### src/rtl/laser_tx_if.sv
// laser_tx_if: handshake/data bundle between the packet source (makepacket
// side, master) and the optical transmitter (laser_tx, slave).
//   start      : master -> slave, request to send (level-sampled)
//   packet     : master -> slave, PACKET_W-bit payload, captured on accept
//   busy       : slave -> master, frame + gap in progress
//   laser_out  : slave -> pins,   registered laser drive (1 = on)
//   packetsent : slave -> master, one-cycle end-of-frame pulse
interface laser_tx_if #(
    parameter int PACKET_W = 288
);
    logic                start;
    logic [PACKET_W-1:0] packet;
    logic                busy;
    logic                laser_out;
    logic                packetsent;

    modport master (
        output start, packet,
        input  busy, laser_out, packetsent
    );

    modport slave (
        input  start, packet,
        output busy, laser_out, packetsent
    );
endinterface

### src/rtl/laser_tx.sv
// laser_tx: optical-link transmitter. Accepts one packet, sends a 16-bit
// header then the payload MSB first, Manchester-encoded (1 = on/off,
// 0 = off/on), followed by GAP_BITS bit-times of laser-off. packetsent
// pulses for one cycle when the gap ends.
// Ports:
//   clk   : system clock
//   reset : synchronous, active-high
//   bus   : laser_tx_if.slave (start, packet in; busy, laser_out,
//           packetsent out)
// HALF_BIT >= 1, GAP_BITS >= 1, PACKET_W >= 2.
module laser_tx #(
    parameter int          PACKET_W = 288,
    parameter int          HALF_BIT = 325,
    parameter logic [15:0] HEADER   = 16'hAA7E,
    parameter int          GAP_BITS = 8
) (
    input  logic        clk,
    input  logic        reset,
    laser_tx_if.slave   bus
);
    // Counter widths are kept at least 1 bit so degenerate parameter
    // choices (HALF_BIT=1, GAP_BITS=1) still elaborate.
    localparam int HW = (HALF_BIT > 1) ? $clog2(HALF_BIT) : 1;
    localparam int GW = (GAP_BITS > 1) ? $clog2(GAP_BITS) : 1;
    localparam int BW = ($clog2(PACKET_W) > 4) ? $clog2(PACKET_W) : 5;

    localparam logic [HW-1:0] HB_LAST  = HW'(HALF_BIT - 1);
    localparam logic [GW-1:0] GAP_LAST = GW'(GAP_BITS - 1);
    localparam logic [BW-1:0] HDR_LAST = BW'(15);
    localparam logic [BW-1:0] PAY_LAST = BW'(PACKET_W - 1);

    typedef enum logic [1:0] {S_IDLE, S_HEADER, S_PAYLOAD, S_GAP} state_t;

    state_t              state_q;
    logic [HW-1:0]       hb_q;       // cycle within the current half-bit
    logic                ph_q;       // 0 = first half, 1 = second half
    logic [BW-1:0]       bit_q;      // bit index within header/payload
    logic [GW-1:0]       gap_q;      // gap bit-times elapsed
    logic [15:0]         hdr_q;
    logic [PACKET_W-1:0] sh_q;
    logic                laser_q;
    logic                busy_q;
    logic                sent_q;

    // Bit currently on the wire; the MSB of whichever register is active.
    logic cur_bit;
    assign cur_bit = (state_q == S_HEADER) ? hdr_q[15] : sh_q[PACKET_W-1];

    always_ff @(posedge clk) begin
        if (reset) begin
            state_q <= S_IDLE;
            hb_q    <= '0;
            ph_q    <= 1'b0;
            bit_q   <= '0;
            gap_q   <= '0;
            hdr_q   <= '0;
            sh_q    <= '0;
            laser_q <= 1'b0;
            busy_q  <= 1'b0;
            sent_q  <= 1'b0;
        end else begin
            sent_q <= 1'b0;
            case (state_q)
                S_IDLE: begin
                    laser_q <= 1'b0;
                    busy_q  <= 1'b0;
                    if (bus.start) begin
                        // First half of header MSB goes out on the very next
                        // cycle, so drive it now.
                        state_q <= S_HEADER;
                        sh_q    <= bus.packet;
                        hdr_q   <= HEADER;
                        laser_q <= HEADER[15];
                        busy_q  <= 1'b1;
                        hb_q    <= '0;
                        ph_q    <= 1'b0;
                        bit_q   <= '0;
                        gap_q   <= '0;
                    end
                end
                default: begin
                    if (hb_q != HB_LAST) begin
                        hb_q <= hb_q + 1'b1;
                    end else begin
                        hb_q <= '0;
                        if (!ph_q) begin
                            // Mid-bit transition: second half is the inverse.
                            ph_q <= 1'b1;
                            if (state_q != S_GAP) laser_q <= ~cur_bit;
                        end else begin
                            // End of bit: advance and present next bit's
                            // first half.
                            ph_q <= 1'b0;
                            case (state_q)
                                S_HEADER: begin
                                    if (bit_q == HDR_LAST) begin
                                        bit_q   <= '0;
                                        state_q <= S_PAYLOAD;
                                        laser_q <= sh_q[PACKET_W-1];
                                    end else begin
                                        bit_q   <= bit_q + 1'b1;
                                        hdr_q   <= {hdr_q[14:0], 1'b0};
                                        laser_q <= hdr_q[14];
                                    end
                                end
                                S_PAYLOAD: begin
                                    if (bit_q == PAY_LAST) begin
                                        bit_q   <= '0;
                                        state_q <= S_GAP;
                                        laser_q <= 1'b0;
                                    end else begin
                                        bit_q   <= bit_q + 1'b1;
                                        sh_q    <= {sh_q[PACKET_W-2:0], 1'b0};
                                        laser_q <= sh_q[PACKET_W-2];
                                    end
                                end
                                default: begin // S_GAP
                                    laser_q <= 1'b0;
                                    if (gap_q == GAP_LAST) begin
                                        gap_q   <= '0;
                                        state_q <= S_IDLE;
                                        busy_q  <= 1'b0;
                                        sent_q  <= 1'b1;
                                    end else begin
                                        gap_q <= gap_q + 1'b1;
                                    end
                                end
                            endcase
                        end
                    end
                end
            endcase
        end
    end

    assign bus.laser_out  = laser_q;
    assign bus.busy       = busy_q;
    assign bus.packetsent = sent_q;
endmodule

### src/flat_wrapper.sv
// flat-port wrapper written by rule: the top's interface ports become plain ports
module laser_tx_flat 
#(
    parameter int          PACKET_W = 288,
    parameter int          HALF_BIT = 325,
    parameter logic [15:0] HEADER   = 16'hAA7E,
    parameter int          GAP_BITS = 8
)
  (clk, reset, bus_start, bus_packet, bus_busy, bus_laser_out, bus_packetsent);
  laser_tx_if #(.PACKET_W(PACKET_W)) bus_i ();
  input  logic clk;
  input  logic reset;
  input wire logic [$bits(bus_i.start)-1:0] bus_start;
  input wire logic [$bits(bus_i.packet)-1:0] bus_packet;
  output wire logic [$bits(bus_i.busy)-1:0] bus_busy;
  output wire logic [$bits(bus_i.laser_out)-1:0] bus_laser_out;
  output wire logic [$bits(bus_i.packetsent)-1:0] bus_packetsent;
  assign bus_i.start = bus_start;
  assign bus_i.packet = bus_packet;
  assign bus_busy = bus_i.busy;
  assign bus_laser_out = bus_i.laser_out;
  assign bus_packetsent = bus_i.packetsent;
  laser_tx #(.PACKET_W(PACKET_W), .HALF_BIT(HALF_BIT), .HEADER(HEADER), .GAP_BITS(GAP_BITS)) u_core (.clk(clk), .reset(reset), .bus(bus_i));
endmodule
### config.mk
export PLATFORM = ihp-sg13g2
export DESIGN_NAME = laser_tx_flat
export DESIGN_NICKNAME = d
export VERILOG_FILES = /design/src/rtl/laser_tx_if.sv /design/src/rtl/laser_tx.sv /design/src/flat_wrapper.sv
export SDC_FILE = /design/constraint.sdc
export NUM_CORES = 1
export LEC_CHECK = 0
export CORE_MARGIN = 18
export CORE_UTILIZATION = 58
export DETAILED_ROUTE_END_ITERATION = 8
export DONT_BUFFER_PORTS = 1
export PLACE_DENSITY = 0.78
export SLEW_MARGIN = 20
export SYNTH_ARGS = -nofsm -noshare
export SYNTH_HDL_FRONTEND = slang
export SYNTH_SLANG_ARGS = --single-unit
### constraint.sdc
create_clock -name clk -period 1.3 [get_ports clk]
set_input_delay 0.195 -clock clk [delete_from_list [all_inputs] [get_ports clk]]
set_output_delay 0.195 -clock clk [all_outputs]
set_load 0.01 [all_outputs]
==> flow_summary.ini, run 1 <==
[timing]
fmax_mhz = 687.1
hold_viol = 5
post-route-min-period_ps = 1455
slew_headroom = 0.8016
finalSetupViolations = 218
worstMarginPinSlew_ps = 497.4
fin_ws_ps = -155.3
drv_fanout = 0
holdWs_ps = -47.04
rsz0062_at_grt = yes
finClkSkew_ps = 9.499
drv_slew = 0
period_share = 1.119

[clocking]
cts.htree.levels = 3
cts.clk_slew.worst_paths_ps = 30
clockRootBuffer = buf_8
cts_tree = built
cts_buffer_depth = 3
insertion_delay_ps = 340
cts.sinks = 330
cts_buffers = 51

[worst_setup_path]
crit_cells = 10
cp_max_fo = 7
crit_chain = nand2b_2 -> nor4_2 -> buf_2 -> a21oi_2 -> buf_8 -> buf_16 -> buf_16 -> buf_4 -> nor3_1 -> nor3_2
cp.required_ps = 1510
startpoint_type = register
cp-end-kind = register
path_class = register to register
setup.worst_path.start = u_core.hb_q[0]$_SDFFE_PP0P_
critPathSlowestCell = nor3_1
critPathMaxStageDelay_ps = 200
crit_family = simple AND/OR/NAND/NOR gates
arrival_ps = 1660
crit_buf_inv = 5
r2r_start = u_core.hb_q[0]$_SDFFE_PP0P_
cpMostUsedCell = buf_16
rr_worst_depth = 10

[drt]
postRouteAntennaNets = 0
wl_um = 93940
firstDrtPassIters = 5
drtIter0Drc = 1661
drc = 0
vias = 18159
avgRoutedWirePerCell_um = 36.71
vias_per_cell = 7.096

[die]
coreArea_mm2 = 0.06251
fp.dieArea_mm2 = 0.08229
rows = 66
tapCellCount = 0
die_y_um = 286.9
start_util = 0.5839
fp.dieW_um = 286.9
ios = 294

[yosys]
synthSimpleGateAreaFrac = 0.1972
synth_cell_types = 42
postSynthAreaPerCell_um2 = 18.58
ys_ff_latch = 330
synth_compound_area_frac = 0.1001
synth_ff_type = dfrbpq_1
synth_xor_area_frac = 0.001193
yosysWarnings = 1
synth-seq-area-share = 0.4429
syn-cell-area_mm2 = 0.03650
synth_comb_area_leader = simple AND/OR/NAND/NOR gates
synth_mux_area_frac = 0.1437
syn_inst = 1965

[cells_and_area]
fin_nets = 2845
fill_cells = 2020
final_layout_size_suffix_gt1_frac = 0.3583
area_delta_synth_final_pct = 33.83
layout_common_cells = tiehi (330), dfrbpq_1 (327), nor3_2 (326)
antenna_cells = 0
layout_commonest_cell = tiehi

[pwr]
total_power_uw = 29250
pwr-share-seq = 0.519
powerDensity_mw_per_mm2 = 598.8
clock_power_share = 0.313
power.internal_uw = 23390
power_switching_uw = 5859
p_leak_uw = 1.404
comb_power_share = 0.168
swShare = 0.2003
ir_drop_v = 0.01171

[worst_hold_path]
min_path_cells = 1
worstHoldPathType = primary input to register
worstHoldStart = reset

[run_status]
violations = hold timing, setup timing
status = complete, but fails checks

[placed_design]
place_ws_ps = -211.2
place_congestion = 0.5466
hpwl_um = 57130
port_buffers = 0

[global_routing]
grt_usage = 0.1224
grt_pass1_wl_um = 119400
antenna_found_initial = 0
grt_pass1_vias = 16601
grt_max_degree = 330
overflow = 0

[flow_run]
maxCapViolCount = 0
## worst reg2reg max path: stages, from the launching register on
cell and delay [ps]:
dfrbpq_2 180, nand2b_2 110, nor4_2 150, buf_2 120, a21oi_2 80, buf_8 100
buf_16 90, buf_16 90, buf_4 100, nor3_1 200, nor3_2 100
## kinds of logic (layout without fill, tap and decap cells)
group / Yosys count / count (layout)
and+or+nand+nor: 692 / 692
buffers and inverters: 268 / 533
xor gates and xnor gates: 3 / 3
other: 1 / 330
AOI/OAI and AO/OA: 382 / 382
muxes: 289 / 289
DFF: 330 / 330
## flip-flops by register name (all words and copies together) (netlist names)
name / count
u_core.state_q: 2
u_core.hb_q: 9
u_core.bus.packetsent: 1
u_core.hdr_q: 15
u_core.ph_q: 1
u_core.gap_q: 3
u_core.bit_q: 9
u_core.bus.laser_out: 1
u_core.sh_q: 288
u_core.bus.busy: 1
## path summary, 6_finish.rpt
check,to,slack (ps)
max,u_core.sh_q[111]$_SDFFE_PP0P_,-160
max reg2reg,u_core.sh_q[111]$_SDFFE_PP0P_,-160
min reg2reg,u_core.sh_q[234]$_SDFFE_PP0P_,280
min,u_core.sh_q[214]$_SDFFE_PP0P_,-50
## cell usage after synthesis, types with 4 or more instances
| master | n | area (um^2) |
|---|---|---|
| o21ai_1 | 29 | 263.1 |
| and2_1 | 6 | 54.43 |
| buf_2 | 30 | 272.2 |
| nor3_1 | 471 | 4273 |
| a21oi_2 | 13 | 188.7 |
| nor4_1 | 5 | 54.43 |
| nand2_1 | 16 | 116.1 |
| nor2_1 | 17 | 123.4 |
| a21o_1 | 4 | 50.80 |
| buf_1 | 66 | 479.0 |
| buf_16 | 23 | 1043 |
| mux2_1 | 288 | 5225 |
| inv_1 | 27 | 147.0 |
| nor3_2 | 117 | 1911 |
| a221oi_1 | 15 | 217.7 |
| nor2_2 | 4 | 43.55 |
| a21oi_1 | 316 | 2867 |
| nand4_1 | 11 | 119.8 |
| buf_8 | 53 | 1250 |
| buf_4 | 68 | 987.0 |
| nand3_1 | 13 | 117.9 |
| nand2b_1 | 6 | 54.43 |
| dfrbpq_1 | 330 | 16170 |
## area by class of cell
cell class | count | area (um^2) | area share
Multi-Input combinational cell | 1366 | 18640 | 0.3815
Tie cell | 330 | 2395 | 0.04903
Timing Repair Buffer | 447 | 9056 | 0.1854
Sequential cell | 330 | 16170 | 0.3311
Inverter | 28 | 154.2 | 0.003157
Clock buffer | 58 | 2435 | 0.04985
## layer usage
metal / GRT usage / vias up / share of wire / wire, um
Metal5: 0 / - / 0.00083 / 78
Metal4: 0.005545 / 10 / 0.084 / 7903
Metal3: 0.1778 / 1049 / 0.38 / 35980
Metal2: 0.3216 / 8815 / 0.53 / 49970
Metal1: - / 8285 / - / -
## per-stage QoR
step / utilization / setup TNS, ps / cells / area (um^2)
after detailed placement: 0.6351 / -12890 / 2452 / 39700
after CTS: 0.7074 / -4109 / 2522 / 44220
after global routing: 0.7814 / -37740 / 2559 / 48850
after global placement: 0.6348 / -4036 / 2450 / 39680
after floorplan: - / 0 / 2294 / 38890
final: 0.7814 / -6599 / 2559 / 48850
## power groups by stage
stage / clock, uW / sequential, uW / combinational, uW
after floorplan: 0 / 15100 / 2750
after CTS: 9100 / 15100 / 3720
after global routing: 9540 / 15200 / 5190
final: 9160 / 15200 / 4910
after detailed placement: 0 / 15200 / 3320
after global placement: 0 / 15200 / 3200
## repair_timing
item                       4_1_cts  5_1_grt
gates cloned                     0        0
hold endpoints to repair         1        0
setup buffers                   14       39
gates resized for setup        273      505
hold buffers                     1        0
setup endpoints to repair      289      324
pin swaps                       71      173
(Power assumes the default switching activity.)
==> inputs of run 2 (changes only) <==
- REMOVE_ABC_BUFFERS: not set -> 1
==> run 2 against run 1 <==
- the flow still finishes with violations (hold timing, setup timing)
- register-to-register slack got worse by 60 ps
- die area unchanged
- critical path depth is 1 lower
- routed wire length increased by 7.4%
- critical endpoint is now u_core.sh_q[180]$_SDFFE_PP0P_
==> flow_summary.ini, run 2 (synthesis gave the netlist of run 1 again) <==
[cells_and_area]
layout_common_cells = nor3_2 (337), tiehi (330), dfrbpq_1 (325)
final_layout_size_suffix_gt1_frac = 0.3681
regArea_mm2 = 0.01618
largest_registers = u_core.sh_q x288, u_core.hdr_q x15
fin_nets = 2848
antenna_cells = 0
fill_cells = 1864
final_cell_count_no_fill = 2562
area_delta_synth_final_pct = 35.36
top_register = u_core.sh_q
multi_input_area_mm2 = 0.01871
largest_reg_flops = 288
layout_commonest_cell = nor3_2

[die]
ios = 294
rows = 66
tapCellCount = 0
start_util = 0.5839
die_y_um = 286.9
coreArea_mm2 = 0.06251
fp.dieArea_mm2 = 0.08229
fp.dieW_um = 286.9

[clocking]
cts.htree.levels = 3
insertion_delay_ps = 330
cts.sinks = 330
cts_buffer_depth = 3
cts_buffers = 51
cts_tree = built
clockRootBuffer = buf_8
cts.clk_slew.worst_paths_ps = 30

[worst_setup_path]
cp.required_ps = 1470
startpoint_type = register
path_class = register to register
cp-end-kind = register
r2r_setup_slack_ps = -210
arrival_ps = 1680
crit_chain = nand2b_2 -> nor4_2 -> a21oi_2 -> buf_2 -> buf_16 -> buf_16 -> buf_2 -> nor3_1 -> nor3_1
cp_max_fo = 8
critPathSlowestCell = nor4_2
critPathMaxStageDelay_ps = 200

[drt]
drc = 0
wl_metal3_um = 39770
avgRoutedWirePerCell_um = 39.37
drtIter0Drc = 1958
postRouteAntennaNets = 0
drt-metal2-wl_um = 52790
dr_wl_metal4_um = 8263
vias = 18727
wl_um = 100900
vias_per_cell = 7.310
firstDrtPassIters = 5

[timing]
holdWs_ps = -31.72
fmax_mhz = 661.4
fin_ws_ps = -211.9
period_share = 1.163
finClkSkew_ps = 12.45
drv_fanout = 0
slew_headroom = 0.5061
worstMarginPinSlew_ps = 1238
hold_viol = 2
drv_slew = 0
finalSetupViolations = 330
post-route-min-period_ps = 1512
rsz0062_at_grt = yes

[run_status]
violations = hold timing, setup timing
status = complete, but fails checks

[pwr]
p_leak_uw = 1.409
ir_drop_v = 0.008122
powerDensity_mw_per_mm2 = 597.0

[placed_design]
dpl.cell_count = 2442
hpwl_um = 57960
place_congestion = 0.5411
place_ws_ps = -419.6
port_buffers = 0

[worst_hold_path]
worstHoldPathType = primary input to register

[global_routing]
grt_usage = 0.1340
grt_pass1_wl_um = 129700
grt_max_degree = 330
grt_pass1_vias = 17412
antenna_found_initial = 1
overflow = 0

[flow_run]
maxCapViolCount = 0
## run 2: cell types whose count changed in the layout (fill, tap and decap cells not counted), moves of 2 or more
cell      before  now
a21oi_1      141  144
a21oi_2      188  185
buf_1        127  114
buf_16       138  142
buf_2         67   57
buf_4         41   45
buf_8        131  149
dfrbpq_1     327  325
dfrbpq_2       3    5
nor3_1       262  251
nor3_2       326  337
nor4_1         4    2
nor4_2         2    4
## run 2: final cells by class
type,instances,area share
multi-input combinational,1366,0.3788
sequential,330,0.3274
timing repair buffer,450,0.1930
clock buffer,58,0.04928
tie,330,0.04847
inverter,28,0.003121
## run 2: what timing repair did
action | 4_1_cts | 5_1_grt
pin swaps | 157 | 172
setup endpoints to repair | 300 | 330
hold buffers | 1 | 0
setup buffers | 32 | 38
resized for setup | 464 | 344
endpoints found under the hold margin | 1 | 0
## run 2: final timing paths
check	cells past startpoint	startpoint	endpoint
setup reg to reg	9	u_core.hb_q[0]$_SDFFE_PP0P_	u_core.sh_q[180]$_SDFFE_PP0P_
setup / recovery	9	u_core.hb_q[0]$_SDFFE_PP0P_	u_core.sh_q[180]$_SDFFE_PP0P_
hold / removal	1	reset	u_core.bit_q[6]$_SDFFE_PP0P_
hold reg to reg	2	u_core.sh_q[90]$_SDFFE_PP0P_	u_core.sh_q[90]$_SDFFE_PP0P_
## run 2: layer usage
metal / GRT usage / up-vias / share of wire
Metal4: 0.007638 / 13 / 0.082
Metal3: 0.1978 / 1252 / 0.39
Metal5: 0 / - / 0.00043
Metal2: 0.3463 / 9194 / 0.52
Metal1: - / 8268 / -
## run 2: metrics by stage
stage / TNS (ps) / cell area (um^2) / total power, uW / utilization
floorplan: -1451500 / 34860 / 18100 / -
global placement: -1698 / 39680 / 18440 / 0.6348
detailed placement: -28750 / 39740 / 18580 / 0.6357
CTS: -8698 / 45890 / 28260 / 0.7341
global route: -52760 / 49410 / 30120 / 0.7904
finish: -24630 / 49410 / 29500 / 0.7904
## run 2: critical path: cells and delay by family, from the launching register on
kind                   cells  cell delay (ps)
AO/OA/AOI/OAI              1              130
buffers and inverters      4              410
flip-flops                 1              180
AND/OR/NAND/NOR            4              630
## run 2: where the power goes
part,switching [uW],internal [uW]
registers,408,14800
logic,2350,2740
clock network,3270,5950
==> inputs of run 3 (changes only) <==
==> constraint.sdc (replaced) <==
create_clock -name clk -period 1.3 [get_ports clk]
set_input_delay 0.13 -clock clk [delete_from_list [all_inputs] [get_ports clk]]
set_output_delay 0.13 -clock clk [all_outputs]
set_load 0.01 [all_outputs]
==> run 3 against run 2 <==
- the flow still finishes with violations (hold timing, setup timing)
- routed wire length decreased by 1.2%
- non-clock buffer count grew 2
- core utilization is 0.052 points higher
==> flow_summary.ini, run 3 (synthesis gave the netlist of run 1 again) <==
[drt]
avgRoutedWirePerCell_um = 38.86
drc = 0
drt-metal2-wl_um = 52550
postRouteAntennaNets = 0
drtIter0Drc = 2003
firstDrtPassIters = 5
vias = 18608
wl_um = 99630
wl_metal3_um = 39190
vias_per_cell = 7.257
dr_wl_metal4_um = 7877

[worst_setup_path]
rr_worst_depth = 8
arrival_ps = 1660
cp-end-kind = register
crit_end = u_core.sh_q[156]$_SDFFE_PP0P_
reg2reg_to = u_core.sh_q[156]$_SDFFE_PP0P_
startpoint_type = register
r2r_start = u_core.hb_q[0]$_SDFFE_PP0P_
cp_max_fo = 8
r2r_setup_slack_ps = -220
cp.required_ps = 1440
setup.worst_path.start = u_core.hb_q[0]$_SDFFE_PP0P_
path_class = register to register

[timing]
finClkSkew_ps = 11.80
slew_headroom = 0.7371
post-route-min-period_ps = 1520
fin_ws_ps = -220.0
hold_viol = 77
setup_tns_ps = -29510
worstMarginPinSlew_ps = 659.3
holdWs_ps = -73.34
fmax_mhz = 657.9
finalSetupViolations = 330
drv_slew = 0
rsz0062_at_grt = yes
period_share = 1.169
drv_fanout = 0

[die]
fp.dieW_um = 286.9
coreArea_mm2 = 0.06251
rows = 66
start_util = 0.5839
ios = 294
tapCellCount = 0
fp.dieArea_mm2 = 0.08229
die_y_um = 286.9

[cells_and_area]
final_layout_size_suffix_gt1_frac = 0.3678
layout_common_cells = nor3_2 (337), tiehi (330), dfrbpq_1 (325)
area_delta_synth_final_pct = 35.45
regArea_mm2 = 0.01618
top_register = u_core.sh_q
antenna_cells = 0
largest_reg_flops = 288
fill_cells = 1867
multi_input_area_mm2 = 0.01871
layout_commonest_cell = nor3_2
fin_nets = 2850
largest_registers = u_core.sh_q x288, u_core.hdr_q x15

[placed_design]
port_buffers = 0
place_ws_ps = -419.6
hpwl_um = 57960
place_congestion = 0.5411

[clocking]
cts_tree = built
cts.htree.levels = 3
insertion_delay_ps = 340
cts.clk_slew.worst_paths_ps = 30
cts_buffers = 51
cts.sinks = 330
cts_buffer_depth = 3
clockRootBuffer = buf_8

[flow_run]
maxCapViolCount = 0

[worst_hold_path]
min_path_cells = 1
worstHoldPathType = primary input to register

[global_routing]
overflow = 0
grt_pass1_vias = 17419
grt_pass1_wl_um = 129800
antenna_found_initial = 1
grt_usage = 0.1340
grt_max_degree = 330

[pwr]
powerDensity_mw_per_mm2 = 595.7
power_switching_uw = 5990
swShare = 0.2034
power.internal_uw = 23460
clock_power_share = 0.313
p_leak_uw = 1.407
pwr-share-seq = 0.516
comb_power_share = 0.172
ir_drop_v = 0.006591

[run_status]
status = complete, but fails checks
violations = hold timing, setup timing
run 3: cell count changes in the layout (fill, tap and decap cells not counted), sizes merged:
cell,before,now
dlygate4sd3,1,3
run 3: routing by layer:
metal / share of wire / track usage
Metal5: 0.000080 / 0
Metal4: 0.079 / 0.007638
Metal2: 0.53 / 0.3465
Metal3: 0.39 / 0.1978
run 3: area by class of cell:
type / count / share of cell area
Inverter: 28 / 0.003119
Multi-Input combinational cell: 1366 / 0.3785
Timing Repair Buffer: 452 / 0.1935
Tie cell: 330 / 0.04844
Sequential cell: 330 / 0.3272
Clock buffer: 58 / 0.04925
run 3: worst max-delay path, cell delays in order, from the launching register on:
cell and delay [ps]:
dfrbpq_2 180, nand2b_2 120, nor4_2 230, a21o_2 230, buf_8 110, buf_16 90, buf_8 80, a21oi_1 80
nor3_2 210
run 3: metrics by stage:
step	hold WS, ps	util	instance area, um^2	std cells	total power [uW]
global placement	245.6	0.6348	39680	2434	18440
detailed placement	249.6	0.6357	39740	2442	18580
floorplan	182.7	-	34860	2054	18100
global route	6.402	0.7909	49440	2564	30100
finish	-73.34	0.7909	49440	2564	29450
CTS	0.5287	0.7344	45910	2527	28260
run 3: how the worst min path moves through the flow:
stage                                         end       startpoint
global route        u_core.sh_q[190]$_SDFFE_PP0P_  bus_packet[190]
floorplan            u_core.bit_q[1]$_SDFFE_PP0P_            reset
detailed placement    u_core.sh_q[0]$_SDFFE_PP0P_    bus_packet[0]
finish               u_core.bit_q[3]$_SDFFE_PP0P_            reset
global placement      u_core.sh_q[0]$_SDFFE_PP0P_    bus_packet[0]
CTS                 u_core.sh_q[150]$_SDFFE_PP0P_  bus_packet[150]
run 3: what timing repair did:
action                                 4_1_cts  5_1_grt
pin swaps                                  157      172
endpoints found under the hold margin        2        4
resized for setup                          464      344
setup buffers                               32       38
setup endpoints to repair                  300      330
hold buffers                                 2        1
run 3: power groups by stage:
stage | logic (uW) | registers, uW | clock network, uW
after floorplan | 3030 | 15100 | 0
after global placement | 3280 | 15200 | 0
after detailed placement | 3380 | 15200 | 0
after CTS | 4070 | 15100 | 9070
after global routing | 5330 | 15200 | 9530
final | 5060 | 15200 | 9210
